<file path="config.mk">
export PLATFORM = ihp-sg13g2
export DESIGN_NAME = mac_seq_ctrl
export DESIGN_NICKNAME = d
export VERILOG_FILES = /design/src/rtl/mac_seq_ctrl.sv
export SDC_FILE = /design/constraint.sdc
export NUM_CORES = 1
export LEC_CHECK = 0
export ABC_AREA = 1
export BUFFER_PORTS_ARGS = -buffer_cell sg13g2_buf_2
export CORE_MARGIN = 25
export CORE_UTILIZATION = 45
export CTS_CLUSTER_SIZE = 7
export DETAILED_ROUTE_END_ITERATION = 8
export PLACE_DENSITY = 0.84
export SYNTH_ARGS = -nofsm -noshare
export SYNTH_HDL_FRONTEND = slang
export SYNTH_SLANG_ARGS = --single-unit
</file>
<file path="constraint.sdc">
create_clock -name clk -period 2.5 [get_ports clk]
set_input_delay 0.5 -clock clk [delete_from_list [all_inputs] [get_ports clk]]
set_output_delay 0.5 -clock clk [all_outputs]
set_load 0.1 [all_outputs]
</file>
<file path="src/rtl/mac_seq_ctrl.sv">
// mac_seq_ctrl -- sequencer for a signed 8x8 multiply-accumulate dot product.
//
// Streams len operand pairs from two buffers (A at base_a, B at base_b),
// gates the returned data into the MAC datapath, waits for the accumulator
// to settle, then captures and presents the result with a valid/ready
// handshake.
//
// Ports:
//   clk, rst          clock; asynchronous active-high reset
//   start, len        run request and number of operand pairs (IDLE only)
//   base_a, base_b    vector start addresses, latched with start
//   rd_en             read strobe to both operand buffers
//   a_addr, b_addr    buffer read addresses (wrap modulo 2^ADDR_W)
//   a_data, b_data    signed buffer read data, one cycle after rd_en
//   mac_a, mac_b      gated operands to the MAC (zero when no data valid)
//   mac_clr_n         active-low synchronous accumulator clear
//   acc_in            MAC accumulator value
//   busy              high whenever not IDLE
//   res_data          captured result, held until the next capture
//   res_valid         result available; res_ready accepts it
module mac_seq_ctrl #(
    parameter int ADDR_W = 8,
    parameter int LEN_W  = 8
) (
    input  logic              clk,
    input  logic              rst,
    input  logic              start,
    input  logic [LEN_W-1:0]  len,
    input  logic [ADDR_W-1:0] base_a,
    input  logic [ADDR_W-1:0] base_b,
    output logic              rd_en,
    output logic [ADDR_W-1:0] a_addr,
    output logic [ADDR_W-1:0] b_addr,
    input  logic [7:0]        a_data,
    input  logic [7:0]        b_data,
    output logic [7:0]        mac_a,
    output logic [7:0]        mac_b,
    output logic              mac_clr_n,
    input  logic [25:0]       acc_in,
    output logic              busy,
    output logic [25:0]       res_data,
    output logic              res_valid,
    input  logic              res_ready
);

    typedef enum logic [2:0] {
        IDLE,
        CLR,
        STREAM,
        DRAIN,
        OUT
    } state_t;

    state_t            r_state;
    logic [LEN_W-1:0]  r_len;
    logic [ADDR_W-1:0] r_base_a;
    logic [ADDR_W-1:0] r_base_b;
    logic [LEN_W-1:0]  r_cnt;      // remaining STREAM cycles minus one
    logic              r_drain;    // second DRAIN cycle flag
    logic              r_rd_en;
    logic              r_vld;      // buffer data valid this cycle
    logic [ADDR_W-1:0] r_a_addr;
    logic [ADDR_W-1:0] r_b_addr;
    logic              r_clr_n;
    logic              r_busy;
    logic [25:0]       r_res_data;
    logic              r_res_valid;

    always_ff @(posedge clk or posedge rst) begin
        if (rst) begin
            r_state     <= IDLE;
            r_len       <= '0;
            r_base_a    <= '0;
            r_base_b    <= '0;
            r_cnt       <= '0;
            r_drain     <= 1'b0;
            r_rd_en     <= 1'b0;
            r_vld       <= 1'b0;
            r_a_addr    <= '0;
            r_b_addr    <= '0;
            r_clr_n     <= 1'b1;
            r_busy      <= 1'b0;
            r_res_data  <= '0;
            r_res_valid <= 1'b0;
        end else begin
            r_vld <= r_rd_en;
            case (r_state)
                IDLE: begin
                    if (start) begin
                        r_state  <= CLR;
                        r_len    <= len;
                        r_base_a <= base_a;
                        r_base_b <= base_b;
                        r_clr_n  <= 1'b0;
                        r_busy   <= 1'b1;
                    end
                end
                CLR: begin
                    r_clr_n <= 1'b1;
                    if (r_len != '0) begin
                        r_state  <= STREAM;
                        r_rd_en  <= 1'b1;
                        r_a_addr <= r_base_a;
                        r_b_addr <= r_base_b;
                        r_cnt    <= r_len - LEN_W'(1);
                    end else begin
                        r_state <= DRAIN;
                        r_drain <= 1'b0;
                    end
                end
                STREAM: begin
                    if (r_cnt == '0) begin
                        r_state <= DRAIN;
                        r_rd_en <= 1'b0;
                        r_drain <= 1'b0;
                    end else begin
                        r_cnt    <= r_cnt - LEN_W'(1);
                        r_a_addr <= r_a_addr + ADDR_W'(1);
                        r_b_addr <= r_b_addr + ADDR_W'(1);
                    end
                end
                DRAIN: begin
                    // First cycle lets the last product accumulate; the
                    // accumulator is final during the second.
                    if (r_drain) begin
                        r_state     <= OUT;
                        r_res_data  <= acc_in;
                        r_res_valid <= 1'b1;
                    end else begin
                        r_drain <= 1'b1;
                    end
                end
                OUT: begin
                    if (res_ready) begin
                        r_state     <= IDLE;
                        r_res_valid <= 1'b0;
                        r_busy      <= 1'b0;
                    end
                end
                default: begin
                    r_state <= IDLE;
                end
            endcase
        end
    end

    assign rd_en     = r_rd_en;
    assign a_addr    = r_a_addr;
    assign b_addr    = r_b_addr;
    assign mac_a     = r_vld ? a_data : '0;
    assign mac_b     = r_vld ? b_data : '0;
    assign mac_clr_n = r_clr_n;
    assign busy      = r_busy;
    assign res_data  = r_res_data;
    assign res_valid = r_res_valid;

endmodule

</file>
==> out/results.tsv, run 1 <==
stage	metric	value	unit
sta	holdWs	0.231	ns
drt	wl_per_cell	26.0	um
sta	slew_headroom	81.6	%
cells_and_area	fin_cells	572	
grt	metal4_usage	0	%
floorplanning	die_area	30400	sq um
clock_network	holdBufCountCts	0	
grt	grt_max_degree	17	
drt	drc	0	
synthesis	synth_area_leader_cell	dfrbpq_1	
clock_network	postCtsSetupBuffers	0	
drt	first_iter_violations	150	
placement	place.gp.congestion	0.631	
synthesis	ys_seq_area_share	58.4	%
critical_path	critPathRequiredTime	2.00	ns
floorplanning	ioPinCount	132	
sta	post-route-period-util	67.2	%
floorplanning	rows	32	
clock_network	cts_max_path_buffers	2	
cells_and_area	diodes	0	
cells_and_area	final_cell_area	8730	sq um
status	violations	max-fanout violations	
clock_network	cts_root_buffer	buf_4	
synthesis	syn_inst	394	
clock_network	cts_tree	done	
cells_and_area	fill_cells	771	
pwr	ir_worst_vdd	0.0231	V
flow_run	drv_cap	0	
grt	antenna_found_initial	0	
status	status	complete, but fails checks	
sta	tightest_slew	0.461	ns
synthesis	yosysUniqueCellTypes	24	
min_path	hold_class	reg -> reg	
critical_path	crit_fanout	8	
critical_path	arrival	1.18	ns
clock_network	ctsResizeCount	0	
sta	rsz0062_at_grt	no	
clock_network	clk_latency	0.33	ns
placement	place_area	8270	sq um
placement	detailed_place_hpwl	12400	um
drt	postRouteAntennaNets	0	
clock_network	cts.reportedPaths.clkPinSlew	0.03	ns
grt	metal3_usage	11.7	%
cells_and_area	area_delta_synth_final	25.4	%
clock_network	cts_sinks	83	
placement	portBuffers	131	
sta	fin_setup_tns	0	ns
clock_network	cts_inserted_buffers	17	
pwr	power_density	774	nW/um^2
critical_path	setup.worst_path.end_class	primary output	
sta	finClkSkew	0.00242	ns
drt	vias	3171	
pwr	leakagePower	452	nW
synthesis	synthTopCellsByArea	dfrbpq_1 (58%), mux2_1 (12%), nand2_1 (5.9%), inv_1 (4.8%), o21ai_1 (4.6%)	
grt	grt_pass1_wl	22400	um
synthesis	synth_nets	464	
floorplanning	initial_core_util	46.5	%
drt	postRouteWirelength	14900	um
synthesis	syn-cell-area	6960	sq um
clock_network	cts_htree_levels	4	
grt	overflow	0	
synthesis	ys_seq_elements	83	
sta	slew_viol_final	0	
cells_and_area	nets	631	
grt	track_usage	6.53	%
critical_path	start_kind	register	
floorplanning	core_area	15000	sq um
sta	fmax	596	MHz
drt	drt_pass1_iterations	4	
sta	fin_crit	1.68	ns
grt	metal2_usage	14.8	%
drt	vias_per_cell	5.54	
synthesis	yosys_warnings	1	
critical_path	critical_path_class	reg -> out	
synthesis	synth_area_per_cell	17.7	sq um
grt	grt_pass1_vias	3232	
floorplanning	die_w	174	um
floorplanning	taps	0	
synthesis	yosysTopAreaCellShare	58.4	%
sta	final-hold-violation-count	0	
cells_and_area	drive_gt1_share	28.1	%
placement	dp.cells	542	
sta	drv_fanout	1	
grt	grt.busiest_layer	Metal2	
floorplanning	die_y	174	um
sta	finalSetupViolations	0	
-- final timing paths --
path                       slack (ns)  depth (start not counted)   endpoint        from
max                              0.82                          5   mac_b[1]       r_vld
min                              0.23                          0      r_vld       rd_en
max reg2reg                      0.93                          9  a_addr[2]  r_state[0]
min reg2reg                      0.23                          0      r_vld       rd_en
max in group asynchronous        1.45                          4   r_cnt[5]         rst
min in group asynchronous        0.51                          2  res_valid         rst
-- registers in the layout (all words and copies together), names as in the netlist --
| signal | count |
|---|---|
| a_addr | 8 |
| b_addr | 8 |
| busy | 1 |
| mac_clr_n | 1 |
| r_base_a | 8 |
| r_base_b | 8 |
| r_cnt | 8 |
| r_drain | 1 |
| r_len | 8 |
| r_state | 3 |
| r_vld | 1 |
| rd_en | 1 |
| res_data | 26 |
| res_valid | 1 |
-- per-layer routing --
layer	share of wire [%]	up-vias	wire, um
Metal5	0	-	0
Metal4	1.4	0	209
Metal3	51	42	7550
Metal2	48	1449	7130
Metal1	-	1680	-
-- where the power goes --
group | internal, W | switching (W)
Combinational | 0.000831 | 0.00215
Sequential | 0.00270 | 0.000238
Clock | 0.000497 | 0.000340
Total | 0.00403 | 0.00273
-- through the flow --
stage / utilization (%) / worst slack, ns / total power (W)
finish: 58.3 / 0.821 / 0.00676
detailed placement: 55.2 / 0.946 / 0.00594
global route: 58.3 / 0.705 / 0.00709
global placement: 55.2 / 0.985 / 0.00586
CTS: 58.3 / 0.821 / 0.00680
floorplan: - / 0.354 / 0.00528
-- cell usage in the layout, fill, tap and decap left out --
cell / count
nand2_1: 57
inv_1: 74
xor2_1: 1
mux2_1: 45
nand2_2: 4
nand3_1: 8
o21ai_1: 35
nand2b_1: 1
buf_4: 1
inv_4: 1
nor4_1: 3
inv_2: 1
a21oi_2: 1
nor3_1: 2
buf_2: 133
nor2_1: 22
buf_8: 16
nor2b_1: 20
nor2_2: 2
a21oi_1: 25
dfrbpq_1: 83
nor3_2: 2
nand4_1: 2
buf_1: 30
a22oi_1: 3
-- worst max-delay path, stage by stage, from the launching register on --
cell and delay, ns:
dfrbpq_1 0.20, buf_1 0.13, buf_1 0.18, nand2_1 0.08, inv_1 0.04, buf_2 0.21
-- Yosys cell counts --
cell / number
nand2b_1: 1
nor3_1: 2
buf_1: 13
nor4_1: 3
inv_2: 1
nand3_1: 8
nor2b_1: 20
buf_2: 1
a21oi_2: 1
nand4_1: 2
inv_4: 1
nand2_1: 57
nor2_1: 22
mux2_1: 45
a22oi_1: 3
a21oi_1: 25
nor2_2: 2
xor2_1: 1
inv_1: 61
nand2_2: 4
dfrbpq_1: 83
nor3_2: 2
buf_4: 1
o21ai_1: 35
-- cell type report --
cell class	instances	area (sq um)	share of cell area (%)
clock buffer	17	392	4.49
clock inverter	13	70.8	0.810
inverter	63	350	4.01
multi-input combinational	233	2430	27.8
sequential	83	4070	46.6
timing repair buffer	163	1420	16.3
-- cell families (layout without fill, tap and decap cells) --
kind of cell	after synthesis	in the layout	share of synthesized area, %
buf+inv	78	256	6.72
xor+xnor	1	1	0.208
flops	83	83	58.4
compound gates	64	64	8.49
mux	45	45	11.7
simple gates	123	123	14.5
Note: power is estimated with default switching activity, not from simulation.
==> inputs of run 2 (changes only) <==
ABC_AREA = 0   (was 1)
clock period = 1.7 ns   (was 2.5 ns; I/O delays follow)
==> run 2 against run 1 <==
Against the previous run:
- the run still ends with max-fanout violations unresolved
- via count is 3.5% higher
- non-clock buffer count increased by 17
- global-route usage rose by 0.29 points
- first-iteration DRC count is 52% higher
- clock power is 49% higher
- wire length rose by 6.5%
- count of clock-buffer cells in the layout unchanged
- sequential power grew 48%
- sequential share of layout area down 1.5 points
- critical path depth rose by 3
- final area rose by 3.3%
==> out/results.tsv, run 2 <==
stage	metric	value	unit	change
critical_path	setup.worst_path.end_class	register		
pwr	clkPwrFrac	12.7	%	+0.3 points
synthesis	synth_area_per_cell	19.7	sq um	+11%
sta	fin_setup_tns	0	ns	unchanged
clock_network	ctsResizeCount	0		unchanged
drt	drc	0		unchanged
sta	finalSetupViolations	0		unchanged
placement	place.gp.congestion	0.627		-0.74%
clock_network	holdBufCountCts	0		unchanged
drt	first_iter_violations	228		+52%
critical_path	timing.rr.end	a_addr[5]		
clock_network	cts_htree_levels	4		unchanged
floorplanning	rows	33		+3.1%
critical_path	crit_fanout	8		unchanged
cells_and_area	area_delta_synth_final	23.9	%	
sta	slew_viol_final	0		unchanged
min_path	hold_class	in -> reg		
grt	overflow	0		unchanged
cells_and_area	finish.utilization	57.1	%	-1.2 points
clock_network	cts_root_buffer	buf_4		
min_path	min_to	res_data[11]		
cells_and_area	largest_reg_flops	26		unchanged
cells_and_area	layout_commonest_cell	buf_2		
placement	dp.cells	528		-2.6%
min_path	min_from	acc_in[11]		
critical_path	timing.rr.start	r_cnt[0]		
synthesis	yosysTopAreaCellShare	55.8	%	-2.6 points
synthesis	synth_top_cells_by_count	dfrbpq_1 (83), mux2_1 (49), o21ai_1 (39), and2_1 (25), nor2_1 (24)		
critical_path	arrival	1.77	ns	+0.59 ns
sta	tightest_slew	0.277	ns	-0.184 ns
sta	fin_crit	1.57	ns	
min_path	hold_depth	2		+2
sta	finClkSkew	0.00260	ns	+0.000180 ns
pwr	switchingPower	0.00392	W	+43%
grt	grt_pass1_vias	3441		+6.5%
critical_path	critical_path_class	reg -> reg		
clock_network	cts_sinks	83		unchanged
clock_network	postCtsSetupBuffers	0		unchanged
grt	grt_max_degree	17		unchanged
floorplanning	die_area	31400	sq um	+3.3%
pwr	pwr-share-seq	44.1	%	+0.6 points
critical_path	rrSetupSlack	0.13	ns	-0.80 ns
clock_network	cts.reportedPaths.clkPinSlew	0.03	ns	about the same
drt	postRouteWirelength	15900	um	+6.5%
pwr	swShare	39.7	%	-0.74 points
status	status	complete, but fails checks		
synthesis	syn_inst	370		-6.1%
sta	slew_headroom	89.0	%	+7.3 points
synthesis	ys_seq_elements	83		unchanged
synthesis	syn-cell-area	7280	sq um	+4.6%
placement	detailed_place_hpwl	12900	um	+4.1%
pwr	ir_worst_vdd	0.0198	V	-14%
floorplanning	die_w	177	um	+1.6%
grt	antenna_found_initial	0		unchanged
clock_network	clk_latency	0.34	ns	about the same
drt	vias_per_cell	5.88		+6.1%
drt	vias	3282		+3.5%
synthesis	synth_area_leader_cell	dfrbpq_1		
grt	track_usage	6.83	%	+0.29 points
floorplanning	core_area	15800	sq um	+5.5%
drt	postRouteAntennaNets	0		unchanged
sta	fmax	638	MHz	
floorplanning	ioPinCount	132		unchanged
synthesis	ys_seq_area_share	55.8	%	-2.6 points
sta	final-hold-violation-count	0		unchanged
critical_path	start_kind	register		
clock_network	cts_tree	done		
synthesis	yosys_warnings	1		unchanged
drt	wl_per_cell	28.4	um	+9.2%
floorplanning	initial_core_util	46.1	%	-0.40 points
status	violations	max-fanout violations		
pwr	comb_power_share	43.2	%	-1.0 points
pwr	power_density	1090	nW/um^2	+41%
cells_and_area	diodes	0		unchanged
pwr	intPower	0.00596	W	+48%
critical_path	rr_worst_depth	8		-1
placement	portBuffers	131		unchanged
flow_run	drv_cap	0		unchanged
grt	grt_pass1_wl	24100	um	+7.8%
synthesis	synthTopCellsByArea	dfrbpq_1 (56%), mux2_1 (12%), o21ai_1 (4.9%), and2_1 (3.1%), nor2_1 (2.4%)		
sta	rsz0062_at_grt	no		
cells_and_area	nets	617		-2.2%
pwr	leakagePower	484	nW	+7.0%
synthesis	yosysUniqueCellTypes	33		+38%
cells_and_area	fin_cells	558		-2.4%
sta	drv_fanout	1		unchanged
clock_network	cts_max_path_buffers	2		unchanged
floorplanning	die_y	177	um	+1.6%
clock_network	cts_inserted_buffers	17		unchanged
cells_and_area	drive_gt1_share	28.9	%	+0.71 points
cells_and_area	final_cell_mix	buf_2 (133), dfrbpq_1 (83), mux2_1 (49)		
synthesis	yosysMostFrequentCell	dfrbpq_1		
sta	post-route-period-util	92.3	%	
cells_and_area	fill_cells	846		+9.7%
synthesis	synth_top_flop_cell	dfrbpq_1		
floorplanning	taps	0		unchanged
synthesis	synth_nets	440		-5.2%
drt	drt_pass1_iterations	4		unchanged
critical_path	critPathRequiredTime	1.91	ns	-0.09 ns
-- run 2: how the worst max path moves through the flow --
stage / from / endpoint / cells past startpoint
3_3_place_gp: r_cnt[0] / a_addr[6] / 8
6_report: r_cnt[0] / a_addr[5] / 8
4_1_cts: r_cnt[0] / b_addr[4] / 7
3_5_place_dp: r_cnt[0] / b_addr[4] / 7
2_1_floorplan: a_addr[1] / a_addr[7] / 5
5_1_grt: r_cnt[0] / a_addr[5] / 8
-- run 2: layout make-up --
class                   count  area [sq um]  area share, %
clock inverters            13          70.8          0.784
repair buffers            180          1570           17.4
flip-flops and latches     83          4070           45.1
inverters                  20           111           1.23
multi-input cells         245          2810           31.2
clock buffers              17           392           4.34
-- run 2: logic make-up (layout without fill, tap and decap cells) --
| kind of cell | count (synthesis) | after routing | share of synthesized area (%) |
|---|---|---|---|
| xor gates and xnor gates | 2 | 2 | 0.399 |
| and+or+nand+nor | 116 | 116 | 14.7 |
| muxes | 53 | 53 | 13.6 |
| DFF | 83 | 83 | 55.8 |
| AOI/OAI and AO/OA | 74 | 74 | 9.91 |
| buffers and inverters | 42 | 230 | 5.58 |
-- run 2: metrics by stage --
stage,power [W],hold WS [ns],worst slack [ns],area (sq um)
2_1_floorplan,0.00778,0.262,0.343,7290
3_3_place_gp,0.00852,0.247,0.216,8560
3_5_place_dp,0.00864,0.259,0.162,8560
4_1_cts,0.00992,0.180,0.149,9020
5_1_grt,0.0103,0.160,0.0114,9020
6_report,0.00987,0.193,0.131,9020
-- run 2: critical path, cell delays in order (launching register included) --
cell,delay (ns)
dfrbpq_1,0.22
nor4_2,0.22
nand4_1,0.26
a22oi_1,0.19
buf_8,0.13
buf_1,0.14
buf_1,0.15
o21ai_1,0.09
o21ai_1,0.04
-- run 2: power groups by stage --
stage	registers, W	logic (W)	clock network (W)
floorplan	0.00589	0.00189	0
global placement	0.00435	0.00418	0
detailed placement	0.00438	0.00426	0
CTS	0.00436	0.00428	0.00128
global route	0.00444	0.00455	0.00136
finish	0.00436	0.00427	0.00125
-- run 2: metal layers --
layer	wire, um	vias up	global-route usage [%]
Metal1	-	1733	-
Metal2	7610	1482	15.9
Metal4	384	0	0.186
Metal3	7880	67	11.7
Metal5	0	-	0
==> inputs of run 3 (changes only) <==
ABC_AREA = 1   (was 0)
CORE_UTILIZATION = 35   (was 45)
PLACE_DENSITY = 0.71   (was 0.84)
==> run 3 against run 2 <==
Against the previous run:
- the run still ends with max-fanout violations unresolved
- global-route usage shrank 1.2 points
- sequential share of layout area is 0.60 points lower
- power is 9.0% higher
- core utilization is 9.1 points lower
- final area rose by 1.3%
- worst setup slack better by 0.18 ns
- clock power is 65% higher
- final cell count grew 3.8%
- register-to-register slack better by 0.18 ns
- critical path type unchanged
==> out/results.tsv, run 3 (synthesis gave the netlist of run 1 again) <==
stage	metric	value	unit	change
status	status	complete, but fails checks		
status	violations	max-fanout violations		
critical_path	setup.worst_path.end_class	register		
grt	grt_pass1_wl	22600	um	-6.1%
pwr	p_total	0.0108	W	+9.0%
cells_and_area	finish.utilization	47.9	%	-9.1 points
clock_network	cts_root_buffer	buf_8		
sta	setup_slack	0.309	ns	+0.178 ns
critical_path	cpLargestDelayFamily	simple AND/OR/NAND/NOR gates		
sta	slew_headroom	84.6	%	-4.4 points
cells_and_area	multi_input_area	2430	sq um	-14%
floorplanning	initial_core_util	36.5	%	-9.6 points
critical_path	max_stage_delay	0.21	ns	-0.05 ns
floorplanning	die_w	191	um	+7.8%
flow_run	drv_cap	0		unchanged
placement	detailed_place_hpwl	12500	um	-3.1%
clock_network	clk_latency	0.29	ns	-0.05 ns
critical_path	path_buf_inv	1		-2
cells_and_area	final_cell_area	9140	sq um	+1.3%
sta	finClkSkew	0.00439	ns	+0.00179 ns
critical_path	start_kind	register		
pwr	intPower	0.00663	W	+11%
grt	track_usage	5.61	%	-1.2 points
cells_and_area	final_cell_mix	buf_2 (134), dfrbpq_1 (83), inv_1 (73)		
clock_network	ctsResizeCount	0		unchanged
drt	drc	0		unchanged
grt	grt_max_degree	17		unchanged
cells_and_area	drive_gt1_share	28.2	%	-0.70 points
placement	post-place-ws	0.342	ns	+0.180 ns
drt	drt_pass1_iterations	5		+1
floorplanning	die_y	191	um	+7.8%
critical_path	arrival	1.56	ns	-0.21 ns
pwr	leakagePower	687	nW	+42%
pwr	swShare	38.4	%	-1.3 points
pwr	switchingPower	0.00413	W	+5.4%
critical_path	critical_path_class	reg -> reg		
sta	fin_crit	1.39	ns	-0.178 ns
placement	place_area	8320	sq um	-2.8%
cells_and_area	largest_reg_flops	26		unchanged
pwr	comb_power_share	40.7	%	-2.5 points
clock_network	cts_inserted_buffers	17		unchanged
clock_network	postCtsSetupBuffers	0		unchanged
sta	post-route-period-util	81.8	%	-10 points
critical_path	crit_fanout	8		unchanged
drt	wl_per_cell	26.2	um	-7.9%
clock_network	holdBufCountCts	0		unchanged
floorplanning	rows	36		+9.1%
pwr	ir_worst_vdd	0.0123	V	-38%
placement	portBuffers	131		unchanged
floorplanning	taps	0		unchanged
clock_network	cts_htree_levels	4		unchanged
drt	postRouteWirelength	15200	um	-4.5%
cells_and_area	ff_latch_area	4070	sq um	unchanged
sta	slew_viol_final	0		unchanged
grt	overflow	0		unchanged
sta	rsz0062_at_grt	no		
critical_path	crit_slowest_cell	dfrbpq_1		
cells_and_area	diodes	0		unchanged
pwr	clkPwrFrac	19.2	%	+6.5 points
sta	final-hold-violation-count	0		unchanged
pwr	pwr-share-seq	40.1	%	-4.0 points
placement	place.gp.congestion	0.574		-8.5%
clock_network	cts.reportedPaths.clkPinSlew	0.03	ns	about the same
sta	fin_setup_tns	0	ns	unchanged
grt	antenna_found_initial	0		unchanged
floorplanning	ioPinCount	132		unchanged
critical_path	cpMostUsedCell	nand2_1		
sta	fmax	719	MHz	+13%
floorplanning	die_area	36500	sq um	+16%
drt	first_iter_violations	120		-47%
critical_path	critPathRequiredTime	1.87	ns	-0.04 ns
cells_and_area	area_delta_synth_final	31.3	%	
drt	postRouteAntennaNets	0		unchanged
floorplanning	core_area	19100	sq um	+21%
critical_path	crit_path_cell_trace	nor2_2, nand2_2, buf_1, nand2_1, o21ai_1, nor3_2, nand3_1, nand2_1, nand3_1, nand2_1		
sta	tightest_slew	0.387	ns	+0.110 ns
grt	grt_pass1_vias	3231		-6.1%
cells_and_area	nets	638		+3.4%
sta	finalSetupViolations	0		unchanged
min_path	hold_class	in -> reg		
sta	drv_fanout	1		unchanged
cells_and_area	fill_cells	1105		+31%
clock_network	cts_sinks	83		unchanged
pwr	power_density	1180	nW/um^2	+7.6%
clock_network	cts_tree	done		
cells_and_area	layout_commonest_cell	buf_2		
drt	vias	3140		-4.3%
clock_network	cts_max_path_buffers	2		unchanged
drt	vias_per_cell	5.42		-7.8%
[run 3: worst paths after layout]
check	start	end	slack, ns	depth (start not counted)
max in group asynchronous	rst	r_cnt[6]	0.90	4
worst max-delay path	r_state[0]	r_cnt[7]	0.31	10
worst min-delay path	res_ready	res_valid	0.20	2
worst max register to register	r_state[0]	r_cnt[7]	0.31	10
min in group asynchronous	rst	busy	0.32	2
worst min register to register	rd_en	r_vld	0.24	0
[run 3: metrics by stage]
| stage | cells | hold WS [ns] |
|---|---|---|
| after floorplan | 394 | 0.271 |
| after detailed placement | 549 | 0.242 |
| after global routing | 579 | 0.172 |
| after global placement | 549 | 0.239 |
| after CTS | 579 | 0.181 |
| final | 579 | 0.200 |
[run 3: layout make-up]
type	count	area share (%)
Clock buffer	17	8.19
Clock inverter	13	0.774
Timing Repair Buffer	170	16.2
Sequential cell	83	44.5
Multi-Input combinational cell	233	26.6
Inverter	63	3.85
[run 3: per-layer routing]
layer   wire (um)  vias up  track usage [%]
Metal1          -     1702                -
Metal2       8130     1396             13.8
Metal3       6880       42             9.14
Metal4        146        0                0
Metal5          0        -                0
[run 3: power by group through the flow]
stage                     clock (W)  combinational [W]  sequential [W]
after floorplan                   0            0.00173         0.00602
final                       0.00206            0.00438         0.00432
after CTS                   0.00210            0.00441         0.00433
after global placement            0            0.00432         0.00433
after detailed placement          0            0.00439         0.00435
after global routing        0.00218            0.00466         0.00441
